**config.mk**
```make
export PLATFORM = ihp-sg13g2
export DESIGN_NAME = recall_readout
export DESIGN_NICKNAME = d
export VERILOG_FILES = /design/src/rtl/recall_pkg.sv /design/src/rtl/recall_readout_spike_counter.sv /design/src/rtl/recall_readout.sv
export SDC_FILE = /design/constraint.sdc
export NUM_CORES = 1
export LEC_CHECK = 0
export BUFFER_PORTS_ARGS = -buffer_cell sg13g2_buf_4
export CORE_MARGIN = 30
export CORE_UTILIZATION = 45
export CTS_CLUSTER_SIZE = 4
export DETAILED_ROUTE_END_ITERATION = 16
export PLACE_DENSITY_LB_ADDON = 0.25
export SYNTH_ARGS = -nofsm -noshare
export SYNTH_HDL_FRONTEND = slang
export SYNTH_SLANG_ARGS = --single-unit
```
**constraint.sdc**
```tcl
create_clock -name clk -period 3.2 [get_ports clk]
set_input_delay 0.64 -clock clk [delete_from_list [all_inputs] [get_ports clk]]
set_output_delay 0.64 -clock clk [all_outputs]
set_load 0.005 [all_outputs]
```
**src/rtl/recall_pkg.sv**
```systemverilog
// Shared codes for the recall readout: group verdicts,
// FSM states and the group-to-neuron map.
package recall_pkg;

  localparam logic [1:0] GRP_NONE  = 2'b00;
  localparam logic [1:0] GRP_A     = 2'b01;
  localparam logic [1:0] GRP_B     = 2'b10;
  localparam logic [1:0] GRP_AMBIG = 2'b11;

  typedef enum logic [1:0] {
    IDLE   = 2'd0,
    COUNT  = 2'd1,
    DECIDE = 2'd2,
    HOLD   = 2'd3
  } state_t;

  // Group A = neurons 0/1, group B = neurons 2/3
  localparam int A_LO = 0;
  localparam int A_HI = 1;
  localparam int B_LO = 2;
  localparam int B_HI = 3;

endpackage

```
**src/rtl/recall_readout_spike_counter.sv**
```systemverilog
// Saturating per-neuron spike counter with sync clear and enable.
// Ports: clk, rst, i_clr, i_en, i_spike -> o_cnt (CNT_W bits).
module spike_counter
  import recall_pkg::*;
#(
  parameter int CNT_W = 6
) (
  input  logic             clk,
  input  logic             rst,
  input  logic             i_clr,
  input  logic             i_en,
  input  logic             i_spike,
  output logic [CNT_W-1:0] o_cnt
);

  logic [CNT_W-1:0] r_cnt;

  // Stop at all-ones so a busy neuron never wraps to a small count
  always_ff @(posedge clk) begin
    if (rst || i_clr)
      r_cnt <= '0;
    else if (i_en && i_spike && (r_cnt != '1))
      r_cnt <= r_cnt + 1'b1;
  end

  assign o_cnt = r_cnt;

endmodule

```
**src/rtl/recall_readout.sv**
```systemverilog
// Recall readout: counts spikes per neuron over a window and
// reports which ensemble (A = N0/N1, B = N2/N3) was recalled.
// Ports: clk, rst (sync, active-high), spike_in[3:0],
//   win_start, out_ready -> out_valid, out_group[1:0],
//   out_cnt_a/out_cnt_b [CNT_W:0], busy.
// Option: RECALL_COACT_EN -- a group only counts toward the
//   verdict when both of its neurons fired at least once.
module recall_readout
  import recall_pkg::*;
#(
  parameter int WIN_LEN    = 32,
  parameter int CNT_W      = 6,
  parameter int MIN_SPIKES = 4,
  parameter int MARGIN     = 2
) (
  input  logic           clk,
  input  logic           rst,
  input  logic [3:0]     spike_in,
  input  logic           win_start,
  input  logic           out_ready,
  output logic           out_valid,
  output logic [1:0]     out_group,
  output logic [CNT_W:0] out_cnt_a,
  output logic [CNT_W:0] out_cnt_b,
  output logic           busy
);

  localparam int SW = CNT_W + 1;
  localparam int CW = CNT_W + 2;
  localparam int WW = $clog2(WIN_LEN);

  state_t         r_state;
  logic [WW-1:0]  r_win;
  logic           r_valid;
  logic [1:0]     r_group;
  logic [SW-1:0]  r_cnt_a;
  logic [SW-1:0]  r_cnt_b;
  logic           r_busy;

  logic [CNT_W-1:0] w_cnt [4];
  logic             w_clr;
  logic             w_en;
  logic [SW-1:0]    w_sum_a;
  logic [SW-1:0]    w_sum_b;
  logic [SW-1:0]    w_dec_a;
  logic [SW-1:0]    w_dec_b;
  logic [CW-1:0]    w_ea;
  logic [CW-1:0]    w_eb;
  logic [CW-1:0]    w_max;
  logic [1:0]       w_grp;

  // The win_start cycle only clears; sampling starts next cycle
  assign w_clr = (r_state == IDLE) && win_start;
  assign w_en  = (r_state == COUNT);

  for (genvar g = 0; g < 4; g++) begin : g_cnt
    spike_counter #(
      .CNT_W (CNT_W)
    ) u_cnt (
      .clk     (clk),
      .rst     (rst),
      .i_clr   (w_clr),
      .i_en    (w_en),
      .i_spike (spike_in[g]),
      .o_cnt   (w_cnt[g])
    );
  end

  assign w_sum_a = SW'(w_cnt[A_LO]) + SW'(w_cnt[A_HI]);
  assign w_sum_b = SW'(w_cnt[B_LO]) + SW'(w_cnt[B_HI]);

`ifdef RECALL_COACT_EN
  // A partial ensemble is not a completed pattern
  assign w_dec_a = ((w_cnt[A_LO] != '0) && (w_cnt[A_HI] != '0))
                 ? w_sum_a : '0;
  assign w_dec_b = ((w_cnt[B_LO] != '0) && (w_cnt[B_HI] != '0))
                 ? w_sum_b : '0;
`else
  assign w_dec_a = w_sum_a;
  assign w_dec_b = w_sum_b;
`endif

  // One spare bit so the margin add cannot overflow
  assign w_ea  = CW'(w_dec_a);
  assign w_eb  = CW'(w_dec_b);
  assign w_max = (w_ea >= w_eb) ? w_ea : w_eb;

  always_comb begin
    w_grp = GRP_AMBIG;
    if (w_max < CW'(MIN_SPIKES))
      w_grp = GRP_NONE;
    else if (w_ea >= w_eb + CW'(MARGIN))
      w_grp = GRP_A;
    else if (w_eb >= w_ea + CW'(MARGIN))
      w_grp = GRP_B;
  end

  always_ff @(posedge clk) begin
    if (rst) begin
      r_state <= IDLE;
      r_win   <= '0;
      r_valid <= 1'b0;
      r_group <= GRP_NONE;
      r_cnt_a <= '0;
      r_cnt_b <= '0;
      r_busy  <= 1'b0;
    end else begin
      unique case (r_state)
        IDLE: begin
          if (win_start) begin
            r_state <= COUNT;
            r_win   <= '0;
            r_busy  <= 1'b1;
          end
        end
        COUNT: begin
          if (r_win == WW'(WIN_LEN - 1))
            r_state <= DECIDE;
          else
            r_win <= r_win + 1'b1;
        end
        DECIDE: begin
          r_group <= w_grp;
          r_cnt_a <= w_sum_a;
          r_cnt_b <= w_sum_b;
          r_valid <= 1'b1;
          r_state <= HOLD;
        end
        HOLD: begin
          if (out_ready) begin
            r_valid <= 1'b0;
            r_busy  <= 1'b0;
            r_state <= IDLE;
          end
        end
        default: r_state <= IDLE;
      endcase
    end
  end

  assign out_valid = r_valid;
  assign out_group = r_group;
  assign out_cnt_a = r_cnt_a;
  assign out_cnt_b = r_cnt_b;
  assign busy      = r_busy;

endmodule

```
# Word-level counts from Yosys, hierarchy flattened
# Index checks and enable logic that the tools add are counted.
dict set report totals {
  output_inout_bits 18
  wordCells 69
  inputBits 8
  regBits 49
}
dict set report op_classes {
  reduce_logical 18
  mux 15
  magnitude_cmp 4
  n_eq_ne 12
  n_addsub 9
}
# op count
set op_table {}
lappend op_table {{adder 6 x 1 -> 6 bit (second input constant)} 4}
lappend op_table {{!= test 6 bit (second input constant)} 4}
lappend op_table {{adder 7 x 2 -> 8 bit (second input constant)} 2}
lappend op_table {{greater-or-equal comparator 7 x 8 -> 1 bit} 2}
lappend op_table {{adder 6 x 6 -> 7 bit} 2}
lappend op_table {{2-to-1 mux 2 bit} 5}
lappend op_table {{2-to-1 mux 5 bit} 2}
lappend op_table {{case mux 5 bit (2 select lines)} 1}
lappend op_table {{logical AND 1 bit} 9}
lappend op_table {{AND reduction 3 bit} 3}
lappend op_table {{!= test 2 bit (second input constant)} 4}
lappend op_table {{case mux 2 bit (4 select lines)} 1}
lappend op_table {{greater-or-equal comparator 7 bit} 1}
lappend op_table {{< comparator 7 x 3 -> 1 bit (second input constant)} 1}
lappend op_table {{2-to-1 mux 7 bit} 1}
lappend op_table {{nonzero test 2 bit} 3}
lappend op_table {{adder 5 x 1 -> 5 bit (second input constant)} 1}
lappend op_table {{equality test 5 bit (second input constant)} 1}
lappend op_table {{equality test 2 bit (second input constant)} 2}
lappend op_table {{case mux 1 bit (2 select lines)} 2}
lappend op_table {{2-to-1 mux 1 bit} 3}
lappend op_table {{equality test 2 x 1 -> 1 bit (second input constant)} 1}
lappend op_table {{logical NOT 2 bit} 1}
lappend op_table {{AND reduction 2 bit} 1}
lappend op_table {{logical OR 1 bit} 1}

# Longest topological paths before layout
# Gate-level depths: netlist of the first run.
dict set report logic_depth {
  ltp_word 6
  mapped_depth 12
  mapped_depth_nobuf 9
}

# Hierarchy
# A second synthesis of the first run with hierarchy kept.
dict set report hier_totals {
  hier_cells 438
  hier_area_um2 6186.7
}
# module n_inst cells_per_inst seq_area_each_um2 area_each_um2
set modules_own_cells {}
lappend modules_own_cells {recall_readout 1 306 1224.7 3900.6}
lappend modules_own_cells {spike_counter 4 33 293.9 571.5}

# Worst setup path before layout of the first run
# No wires, ideal clock.
dict set report synth_path {
  path_kind {reg2reg}
  start {reg g_cnt[1].u_cnt.r_cnt[0]}
  end {reg r_group[1], in the netlist out_group[1]}
  arrival_ns 1.567
  path_slack_ns 1.504
  path_stages_with_launch 13
  path_cell_list {dfrbpq_1 > buf_16 > a22oi_1 > o21ai_1 > buf_4 > a21o_1 > a221oi_1 > xnor2_1 > or2_1 > buf_8 > a22oi_1 > a21o_1 > a22oi_1}
}
dict set report synth_via {
  elab_chain_cells 5
  elab_cells_between_ends 7
}
# element line_no
set synth_rtl {}
lappend synth_rtl {{start: declaration} recall_readout_spike_counter.sv:16} ;# logic [CNT_W-1:0] r_cnt;
lappend synth_rtl {{start signal: assignment} recall_readout_spike_counter.sv:23} ;# r_cnt <= r_cnt + 1'b1;
lappend synth_rtl {{adder 6 x 6 -> 7 bit *} recall_readout.sv:69} ;# assign w_sum_a = SW'(w_cnt[A_LO]) + SW'(w_cnt[A_HI]);
lappend synth_rtl {{greater-or-equal comparator 7 bit} recall_readout.sv:86} ;# assign w_max = (w_ea >= w_eb) ? w_ea : w_eb;
lappend synth_rtl {{2-to-1 mux 7 bit} recall_readout.sv:86}
lappend synth_rtl {{< comparator 7 x 3 -> 1 bit} recall_readout.sv:90} ;# if (w_max < CW'(MIN_SPIKES))
lappend synth_rtl {{2-to-1 mux 2 bit *} recall_readout.sv:90}
lappend synth_rtl {{end signal: assignment} recall_readout.sv:123} ;# r_group <= w_grp;
lappend synth_rtl {{end: declaration} recall_readout.sv:35} ;# logic [1:0] r_group;
# Every way passes the cells marked *; elsewhere a longest branch is shown, timed or not.
# A chain may end at the register's enable or synchronous reset.

# Worst setup path in the final report of the first run
# Same ends and word-level chain as after synthesis.

==> impl_metrics.py, run 1 <==
metrics = {
    "outcome": {
        "outcome": "completed",
    },
    "sta": {
        "finalSetupTns_ns": 0,
        "finalHoldViolations": 0,
        "drv_fanout": 0,
        "post-route-period-util_pct": 59.7,
        "finalMaxSlewViolations": 0,
        "slew_headroom_pct": 84.7,
        "clock_skew_ns": 0.00622,
        "max_freq_mhz": 523,
        "setup_viol": 0,
        "worst_slew_pin_slew_ns": 0.384,
        "fin_crit_ns": 1.91,
        "rsz0062_at_grt": "false",
    },
    "worst_setup_path": {
        "cpMaxStageDelayCell": "a221oi_1",
        "path_buf_inv": 0,
        "critical-path-top-delay-family": "compound AO/OA/AOI/OAI gates",
        "path_max_fanout": 7,
        "crit_path_cell_trace": "a22oi_1 > o21ai_1 > a21o_1 > a221oi_1 > xnor2_1 > or2_1 > a22oi_1 > a21o_1 > a22oi_1",
        "end_kind": "flip-flop",
        "required_ns": 3.31,
        "cp.depth": 9,
        "slowest_delay_ns": 0.27,
        "cp_common_cell": "a22oi_1",
        "worstSetupPathType": "reg -> reg",
        "worstPathArrival_ns": 2.02,
        "reg2regPathDepth": 9,
        "cp-start-kind": "flip-flop",
    },
    "worst_hold_path": {
        "min_path_type": "reg -> reg",
        "whs_path_depth": 2,
    },
    "global_route": {
        "grt_max_degree": 9,
        "grt-ovfl-total": 0,
        "track_usage_pct": 4.57,
        "grt_pass1_vias": 2873,
        "antenna_found_initial": 0,
        "grt_pass1_wl_um": 16700,
    },
    "clock_network": {
        "cts_root_buf": "buf_4",
        "insertion_delay_ns": 0.23,
        "clockBufferDepth": 2,
        "cts_sinks": 49,
        "cts_buffers": 9,
        "clkSlewWorstSetupHoldPaths_ns": 0.05,
        "ctsHoldBuffers": 0,
        "h-tree-depth": 3,
        "cts_setup_buffers": 0,
        "cts_repair_resize_count": 0,
        "cts_tree": "done",
    },
    "drt": {
        "drt-vias-per-instance": 5.92,
        "wl_per_cell_um": 21.0,
        "via_count": 2961,
        "metal4_length_um": 472,
        "drt_iter0_drc": 100,
        "wl_um": 10500,
        "ant_nets": 0,
        "wl_metal3_um": 4620,
        "metal2_length_um": 5390,
        "route.detailed.drc": 0,
        "firstDrtPassIters": 4,
    },
    "floorplan": {
        "std_cell_rows": 30,
        "core-area_um2": 13100,
        "start_util_pct": 46.3,
        "tap_cells": 0,
        "die_area_um2": 31000,
        "die_y_um": 176,
        "io_pins": 26,
        "die_w_um": 176,
    },
    "final_layout": {
        "fillers": 791,
        "final_nets": 503,
        "final_cell_mix": "nor2_1, nand2_1, dfrbpq_1, tiehi",
        "final_common_cell": "nor2_1",
        "stdcell_count": 500,
        "diodes": 0,
        "drive_gt1_share_pct": 7.60,
        "area_growth_pct": 9.77,
    },
    "power": {
        "switching_share_pct": 15.9,
        "p_comb_share_pct": 4.3,
        "max-vdd-ir-drop_mv": 1.93,
        "p_sw_w": 0.000182,
        "p_int_w": 0.000960,
        "power.share.clock_pct": 22.5,
        "power_frac_seq_pct": 73.3,
        "power_density_nw_per_um2": 171,
        "p_leak_nw": 422,
    },
    "placement": {
        "gp_congestion": 0.491,
        "io_buffers": 25,
        "placedCellCount": 484,
        "dp_hpwl_um": 8230,
    },
    "yosys": {
        "yosysWarnings": 1,
        "netlist_instances": 432,
        "synth_seq_area_share_pct": 39.5,
        "synth_seq_cells": 49,
        "syn_avg_cell_area_um2": 14.1,
        "synth_cell_types": 32,
        "synthesis.area_um2": 6070,
    },
    "job": {
        "maxCapViolCount": 0,
    },
}
==> final timing paths <==
kind	startpoint	to	slack (ns)
max	g_cnt[1].u_cnt.o_cnt[0]	out_group[1]	1.29
max reg2reg	g_cnt[1].u_cnt.o_cnt[0]	out_group[1]	1.29
min	out_cnt_b[5]	out_cnt_b[5]	0.31
min reg2reg	out_cnt_b[5]	out_cnt_b[5]	0.31
==> metal layers <==
metal / GRT usage [%] / vias up / part of all wire [%]
Metal5: 0 / - / 0
Metal2: 11.5 / 1314 / 51
Metal3: 7.23 / 67 / 44
Metal1: - / 1580 / -
Metal4: 0.0575 / 0 / 4.5
==> cells in the mapped netlist <==
| cell | number | share of area (%) |
|---|---|---|
| nor2b_1 | 9 | 1.3 |
| xor2_1 | 16 | 3.8 |
| nand2_1 | 50 | 6.0 |
| nand3_1 | 25 | 3.7 |
| and3_1 | 5 | 1.0 |
| nand4_1 | 11 | 2.0 |
| tiehi | 1 | 0.12 |
| nor2_1 | 58 | 6.9 |
| or3_1 | 4 | 0.84 |
| and2_1 | 9 | 1.3 |
| buf_8 | 4 | 1.6 |
| nor2_2 | 3 | 0.54 |
| or2_1 | 11 | 1.6 |
| and4_1 | 4 | 0.96 |
| a221oi_1 | 9 | 2.2 |
| o21ai_1 | 22 | 3.3 |
| buf_16 | 1 | 0.75 |
| buf_2 | 5 | 0.75 |
| dfrbpq_1 | 49 | 40 |
| inv_1 | 13 | 1.2 |
| or4_1 | 1 | 0.24 |
| xnor2_1 | 17 | 4.1 |
| buf_1 | 22 | 2.6 |
| buf_4 | 3 | 0.72 |
| nor4_1 | 5 | 0.90 |
| and3_2 | 1 | 0.21 |
| a21o_1 | 5 | 1.0 |
| nand3b_1 | 2 | 0.42 |
| a22oi_1 | 11 | 2.0 |
| a21oi_1 | 34 | 5.1 |
| nand2b_1 | 9 | 1.3 |
| nor3_1 | 13 | 1.9 |
==> kinds of logic after synthesis <==
kind of cell | Yosys count | share of synthesized area (%)
other | 1 | 0.120
xor gates and xnor gates | 33 | 7.89
buffers and inverters | 48 | 7.56
and+or+nand+nor | 220 | 31.4
DFF | 49 | 39.5
AOI/OAI and AO/OA | 81 | 13.5
==> per-stage QoR <==
| stage | setup WS (ns) | cell area (µm²) | hold WS (ns) | utilization [%] | power [W] |
|---|---|---|---|---|---|
| floorplan | 1.50 | 6420 | 0.276 | - | 0.000887 |
| global placement | 1.31 | 6500 | 0.289 | 49.5 | 0.000897 |
| detailed placement | 1.31 | 6500 | 0.296 | 49.5 | 0.000898 |
| CTS | 1.29 | 6670 | 0.312 | 50.8 | 0.00115 |
| global route | 1.10 | 6670 | 0.329 | 50.8 | 0.00118 |
| finish | 1.29 | 6670 | 0.306 | 50.8 | 0.00114 |
==> worst reg2reg max path, delay by kind of cell (launching register included) <==
kind | cells | stage delay (ns)
XOR/XNOR | 1 | 0.25
AND/OR/NAND/NOR | 1 | 0.19
AO/OA/AOI/OAI | 7 | 1.10
flip-flops | 1 | 0.24
==> cell type report <==
cell class | instances | area, µm² | area share, %
clock inverters | 7 | 38.1 | 0.572
tie cells | 49 | 356 | 5.33
flip-flops and latches | 49 | 2400 | 36.0
clock buffers | 9 | 131 | 1.96
repair buffers | 39 | 464 | 6.97
inverters | 13 | 70.8 | 1.06
multi-input cells | 334 | 3210 | 48.1
==> flip-flops by register name, indices dropped and copies added, names as in the netlist <==
signal and count:
out_group 2, out_valid 1, r_win 5, g_cnt.u_cnt.o_cnt 24, r_state 2, out_cnt_b 7
busy 1, out_cnt_a 7
==> power groups by stage <==
stage                     Clock, W  Combinational (W)  Sequential, W
after floorplan                  0          0.0000395       0.000847
after global placement           0          0.0000475       0.000849
after detailed placement         0          0.0000482       0.000850
after CTS                 0.000270          0.0000485       0.000837
after global routing      0.000291          0.0000548       0.000837
final                     0.000257          0.0000487       0.000837
(Power assumes the default switching activity.)
==> run 2, diff against run 1 <==
--- a/config.mk
+++ b/config.mk
@@ -5,6 +5,7 @@
 export SDC_FILE = /design/constraint.sdc
 export NUM_CORES = 1
 export LEC_CHECK = 0
+export ABC_AREA = 1
 export BUFFER_PORTS_ARGS = -buffer_cell sg13g2_buf_4
 export CORE_MARGIN = 30
 export CORE_UTILIZATION = 45
==> constraint.sdc (replaced) <==
create_clock -name clk -period 1.59 [get_ports clk]
set_input_delay 0.318 -clock clk [delete_from_list [all_inputs] [get_ports clk]]
set_output_delay 0.318 -clock clk [all_outputs]
set_load 0.005 [all_outputs]
==> run 2 against run 1 <==
Effect of this change:
- the run now ends with setup timing unresolved
- synthesized area down 12%
- routed wire length down 7.0%
- design area up 2.0%
- flip-flop and latch count unchanged
- power rose to 2.5 times the previous value
- hold slack worse by 0.071 ns
==> impl_metrics.py, run 2 <==
metrics = {
    "outcome": {
        "outcome": "finished with violations",
        "violations": "setup timing",
    },
    "final_layout": {
        "diodes": 0,
        "stdcell_count": 547,
        "drive_gt1_share_pct": 16.3,
        "largest_reg_flops": 24,
        "final_common_cell": "nand2_1",
        "final_nets": 550,
        "area_growth_pct": 27.0,
        "fin_util_pct": 59.2,
        "final_cell_mix": "nand2_1, inv_1, nor2_1",
    },
    "drt": {
        "metal2_length_um": 5320,
        "drt-vias-per-instance": 5.19,
        "drt_iter0_drc": 151,
        "metal4_length_um": 249,
        "firstDrtPassIters": 4,
        "ant_nets": 0,
        "wl_um": 9750,
        "wl_per_cell_um": 17.8,
        "wl_metal3_um": 4180,
        "route.detailed.drc": 0,
        "via_count": 2838,
    },
    "clock_network": {
        "clockBufferDepth": 2,
        "h-tree-depth": 3,
        "insertion_delay_ns": 0.24,
        "clkSlewWorstSetupHoldPaths_ns": 0.05,
        "ctsHoldBuffers": 0,
        "cts_tree": "done",
        "cts_root_buf": "buf_4",
        "cts_buffers": 9,
        "cts_sinks": 49,
    },
    "sta": {
        "setup_slack_ns": -0.00691,
        "drv_fanout": 0,
        "finalHoldViolations": 0,
        "max_freq_mhz": 626,
        "finalMaxSlewViolations": 0,
        "rsz0062_at_grt": "true",
        "fin_crit_ns": 1.60,
        "worst_slew_pin_slew_ns": 0.278,
        "clock_skew_ns": 0.00457,
        "post-route-period-util_pct": 100,
        "slew_headroom_pct": 88.9,
        "finalSetupTns_ns": -0.00691,
        "setup_viol": 1,
    },
    "job": {
        "maxCapViolCount": 0,
    },
    "yosys": {
        "yosysTopAreaCell": "dfrbpq_1",
        "synth_seq_cells": 49,
        "synth_cell_types": 19,
        "netlist_instances": 409,
        "synthesis.area_um2": 5360,
        "synth_seq_area_share_pct": 44.8,
        "synth.top_cell.area_share_pct": 44.8,
        "yosysMostFrequentCell": "nand2_1",
        "synth_ff_type": "dfrbpq_1",
        "syn_avg_cell_area_um2": 13.1,
        "yosysWarnings": 1,
        "synthTopCellsByCount": "nand2_1, nor2_1, dfrbpq_1",
        "synth_area_leaders": "dfrbpq_1, nand2_1, nor2_1",
    },
    "power": {
        "p_leak_nw": 316,
        "power_density_nw_per_um2": 423,
        "max-vdd-ir-drop_mv": 9.38,
        "p_total_w": 0.00287,
    },
    "placement": {
        "gp_congestion": 0.498,
        "dp_hpwl_um": 7580,
        "io_buffers": 25,
        "placedCellCount": 504,
    },
    "worst_setup_path": {
        "cp-start-kind": "flip-flop",
        "path_max_fanout": 4,
        "end_kind": "flip-flop",
        "required_ns": 1.71,
        "worstSetupPathType": "reg -> reg",
        "reg2regPathDepth": 13,
        "worstPathArrival_ns": 1.72,
    },
    "global_route": {
        "grt_max_degree": 9,
        "track_usage_pct": 4.60,
        "grt-ovfl-total": 0,
        "grt_pass1_wl_um": 15500,
        "antenna_found_initial": 0,
        "grt_pass1_vias": 2654,
    },
    "floorplan": {
        "tap_cells": 0,
        "std_cell_rows": 28,
        "die_area_um2": 28600,
        "io_pins": 26,
        "die_w_um": 169,
        "start_util_pct": 46.6,
        "die_y_um": 169,
        "core-area_um2": 11500,
    },
    "worst_hold_path": {
        "min_path_type": "in -> reg",
        "whs_path_depth": 2,
    },
}
[run 2: cell types whose count changed after synthesis, sizes merged, moves of 7 or more]
| cell | change |
|---|---|
| nand2 | +51 |
| nand4 | -11 |
| a221oi | -8 |
| nor3 | +13 |
| or2 | -11 |
| nand3 | -13 |
| nor2b | +7 |
| xnor2 | -7 |
| inv | +34 |
| and2 | -9 |
| a22oi | -11 |
| buf | -28 |
[run 2: power by group]
| part | switching, W | internal [W] |
|---|---|---|
| clock | 0.000283 | 0.000222 |
| sequential | 0.0000532 | 0.00183 |
| combinational | 0.000256 | 0.000227 |
[run 2: timing repair]
action / CTS / global route
pin swaps: 1 / 24
setup buffers: 3 / 24
endpoints found under the setup margin: 2 / 29
resized for setup: 1 / 40
[run 2: path summary, 6_finish.rpt]
kind                                               from           end  slack (ns)
worst min-delay path                                rst  out_group[0]        0.24
worst max-delay path            g_cnt[3].u_cnt.o_cnt[0]  out_group[1]      -0.007
worst max register to register  g_cnt[3].u_cnt.o_cnt[0]  out_group[1]      -0.007
worst min register to register                 r_win[1]      r_win[1]        0.30
[run 2: per-layer routing]
metal	GRT usage (%)	vias up	part of all wire [%]
Metal5	0	-	0
Metal4	0	0	2.6
Metal3	7.32	52	43
Metal2	11.5	1224	55
Metal1	-	1562	-
[run 2: layout make-up]
cell class                      instances  area [µm²]
Fill cell                             666        4680
Multi-Input combinational cell        305        2780
Sequential cell                        49        2410
Timing Repair Buffer                   81         829
Tie cell                               49         356
Inverter                               47         256
Clock buffer                            9         131
Clock inverter                          7        38.1
[run 2: per-stage QoR]
step	area (µm²)	hold slack [ns]	worst slack [ns]
after floorplan	5700	0.265	0.0872
after global placement	6280	0.277	0.0275
after detailed placement	6280	0.294	-0.0711
after CTS	6470	0.226	-0.0161
after global routing	6800	0.214	-0.139
final	6800	0.235	-0.00691
[run 2: logic make-up (layout without fill, tap and decap cells)]
kind of cell	count (synthesis)	after routing	share of synthesized area [%]
DFF	49	49	44.8
AOI/OAI and AO/OA	64	64	11.1
xor gates and xnor gates	22	22	5.96
buffers and inverters	54	144	5.72
and+or+nand+nor	219	219	32.2
other	1	49	0.136
[run 2: critical path, stage by stage (launching register included)]
cell and delay (ns):
dfrbpq_2 0.20, nand2_2 0.06, o21ai_1 0.17, buf_1 0.12, xor2_1 0.14, nand2_2 0.10, nor2_2 0.07, nand3_1 0.17
xnor2_1 0.16, nand2_2 0.06, nand3_1 0.08, nand2_1 0.05, nand2_2 0.05, a21oi_2 0.06
==> run 3, diff against run 2 <==
--- a/config.mk
+++ b/config.mk
@@ -7,6 +7,7 @@
 export LEC_CHECK = 0
 export ABC_AREA = 1
 export BUFFER_PORTS_ARGS = -buffer_cell sg13g2_buf_4
+export CAP_MARGIN = 20
 export CORE_MARGIN = 30
 export CORE_UTILIZATION = 45
 export CTS_CLUSTER_SIZE = 4
==> constraint.sdc (replaced) <==
create_clock -name clk -period 1.35 [get_ports clk]
set_input_delay 0.27 -clock clk [delete_from_list [all_inputs] [get_ports clk]]
set_output_delay 0.27 -clock clk [all_outputs]
set_load 0.005 [all_outputs]
==> run 3 against run 2 <==
Effect of this change:
- the flow still finishes with violations (setup timing)
- power increased by 19%
- clock power increased by 16%
- die area unchanged
- via count increased by 1.6%
- hold slack got worse by 0.037 ns
- final cell count increased by 6.2%
- global-route usage increased by 0.22 points
- first-iteration DRC count decreased by 21%
- sequential share of layout area decreased by 0.82 points
- critical path type unchanged
- critical endpoint unchanged
- largest power group unchanged
==> impl_metrics.py, run 3 (synthesis gave the netlist of run 2 again) <==
metrics = {
    "worst_setup_path": {
        "cp-start-kind": "flip-flop",
        "reg2regPathDepth": 12,
        "r2r_end": "out_group[1]",
        "r2r_start": "g_cnt[3].u_cnt.o_cnt[1]",
        "path_max_fanout": 5,
        "critical-path-top-delay-family": "simple AND/OR/NAND/NOR gates",
        "crit_path_cell_trace": "nor2_2 > o21ai_1 > nand2_2 > nand3_1 > nand3_1 > nand3_1 > nand3_1 > a21oi_2 > nand3_1 > nand2_1 > nand2_2 > a21oi_2",
        "worstPathArrival_ns": 1.62,
        "slowest_delay_ns": 0.21,
        "cp_common_cell": "nand3_1",
        "cpMaxStageDelayCell": "dfrbpq_2",
        "path_buf_inv": 0,
        "end_kind": "flip-flop",
        "worstSetupPathType": "reg -> reg",
        "required_ns": 1.46,
        "r2r_slack_ns": -0.16,
    },
    "clock_network": {
        "clockBufferDepth": 2,
        "cts_tree": "done",
        "cts_sinks": 49,
        "insertion_delay_ns": 0.23,
        "h-tree-depth": 3,
        "clkSlewWorstSetupHoldPaths_ns": 0.05,
        "cts_buffers": 9,
        "ctsHoldBuffers": 0,
        "cts_root_buf": "buf_4",
    },
    "power": {
        "power_density_nw_per_um2": 492,
        "p_total_w": 0.00343,
        "max-vdd-ir-drop_mv": 6.67,
        "p_leak_nw": 305,
    },
    "floorplan": {
        "core-area_um2": 11500,
        "die_y_um": 169,
        "io_pins": 26,
        "start_util_pct": 46.6,
        "std_cell_rows": 28,
        "tap_cells": 0,
        "die_w_um": 169,
        "die_area_um2": 28600,
    },
    "sta": {
        "max_freq_mhz": 662,
        "holdWs_ns": 0.198,
        "clock_skew_ns": 0.00389,
        "rsz0062_at_grt": "true",
        "drv_fanout": 0,
        "setup_slack_ns": -0.160,
        "finalMaxSlewViolations": 0,
        "worst_slew_pin_slew_ns": 0.200,
        "slew_headroom_pct": 92.0,
        "post-route-period-util_pct": 112,
        "fin_crit_ns": 1.51,
        "finalHoldViolations": 0,
        "setup_viol": 2,
    },
    "drt": {
        "via_count": 2884,
        "wl_um": 9870,
        "wl_metal3_um": 4290,
        "drt-vias-per-instance": 4.96,
        "metal4_length_um": 236,
        "metal2_length_um": 5340,
        "ant_nets": 0,
        "drt_iter0_drc": 120,
        "wl_per_cell_um": 17.0,
        "firstDrtPassIters": 4,
        "route.detailed.drc": 0,
    },
    "final_layout": {
        "fin_area_um2": 6970,
        "final_cell_mix": "nand2_1, buf_1, nor2_1",
        "area_growth_pct": 30.2,
        "largest_reg_flops": 24,
        "drive_gt1_share_pct": 15.0,
        "diodes": 0,
        "fillers": 661,
        "final_common_cell": "nand2_1",
        "final_nets": 584,
    },
    "placement": {
        "gp_congestion": 0.491,
        "dp_slack_ns": -0.218,
        "io_buffers": 25,
        "place_area_um2": 6600,
        "dp_hpwl_um": 8010,
    },
    "worst_hold_path": {
        "hold_end": "r_state[1]",
        "whs_path_depth": 2,
        "min_path_type": "in -> reg",
        "min_from": "out_ready",
    },
    "global_route": {
        "grt-ovfl-total": 0,
        "grt_max_degree": 9,
        "antenna_found_initial": 0,
        "grt_pass1_wl_um": 16400,
        "grt_pass1_vias": 2901,
        "track_usage_pct": 4.82,
    },
    "outcome": {
        "violations": "setup timing",
        "outcome": "finished with violations",
    },
    "job": {
        "maxCapViolCount": 0,
    },
}
==> run 3: layer usage <==
layer / track usage [%] / vias up / share of wire, %
Metal2: 12.3 / 1215 / 54
Metal3: 7.49 / 45 / 43
Metal1: - / 1624 / -
Metal5: 0 / - / 0
Metal4: 0 / 0 / 2.4
==> run 3: power by group <==
part | switching (W) | total, W | internal (W)
clock | 0.000323 | 0.000585 | 0.000261
combinational | 0.000333 | 0.000619 | 0.000286
sequential | 0.0000639 | 0.00222 | 0.00216
total | 0.000720 | 0.00343 | 0.00271
==> run 3: worst max-delay path by stage <==
stage	start	endpoint	slack, ns	cells after the start
2_1_floorplan	g_cnt[3].u_cnt.o_cnt[0]	out_group[1]	-0.10	12
3_3_place_gp	g_cnt[3].u_cnt.o_cnt[1]	out_group[0]	-0.19	15
3_5_place_dp	g_cnt[3].u_cnt.o_cnt[1]	out_group[0]	-0.22	15
4_1_cts	g_cnt[3].u_cnt.o_cnt[0]	out_group[1]	-0.16	12
5_1_grt	g_cnt[3].u_cnt.o_cnt[1]	out_group[1]	-0.32	12
6_report	g_cnt[3].u_cnt.o_cnt[1]	out_group[1]	-0.16	12
==> run 3: worst register-to-register path: cells and delay by family (launching register included) <==
family | cells | stage delay (ns)
flip-flops | 1 | 0.21
AND/OR/NAND/NOR | 9 | 0.85
AO/OA/AOI/OAI | 3 | 0.33
==> run 3: cell type report <==
type | instances | area [µm²] | area share, %
timing repair buffer | 115 | 1030 | 14.8
sequential | 49 | 2420 | 34.7
multi-input combinational | 305 | 2740 | 39.3
tie | 49 | 356 | 5.10
inverter | 47 | 265 | 3.80
clock buffer | 9 | 131 | 1.87
clock inverter | 7 | 38.1 | 0.546
==> run 3: metrics by stage <==
step           util [%]  TNS [ns]  cells
2_1_floorplan         -    -0.165    457
3_3_place_gp       57.5    -0.346    553
3_5_place_dp       57.5    -0.751    553
4_1_cts            59.4    -0.306    572
5_1_grt            60.7    -0.912    581
6_report           60.7    -0.294    581
==> run 3: what timing repair did <==
action	in CTS	in global routing
gates cloned	0	0
resized for setup	5	29
setup endpoints to repair	30	34
setup buffers	3	9
pin swaps	3	12
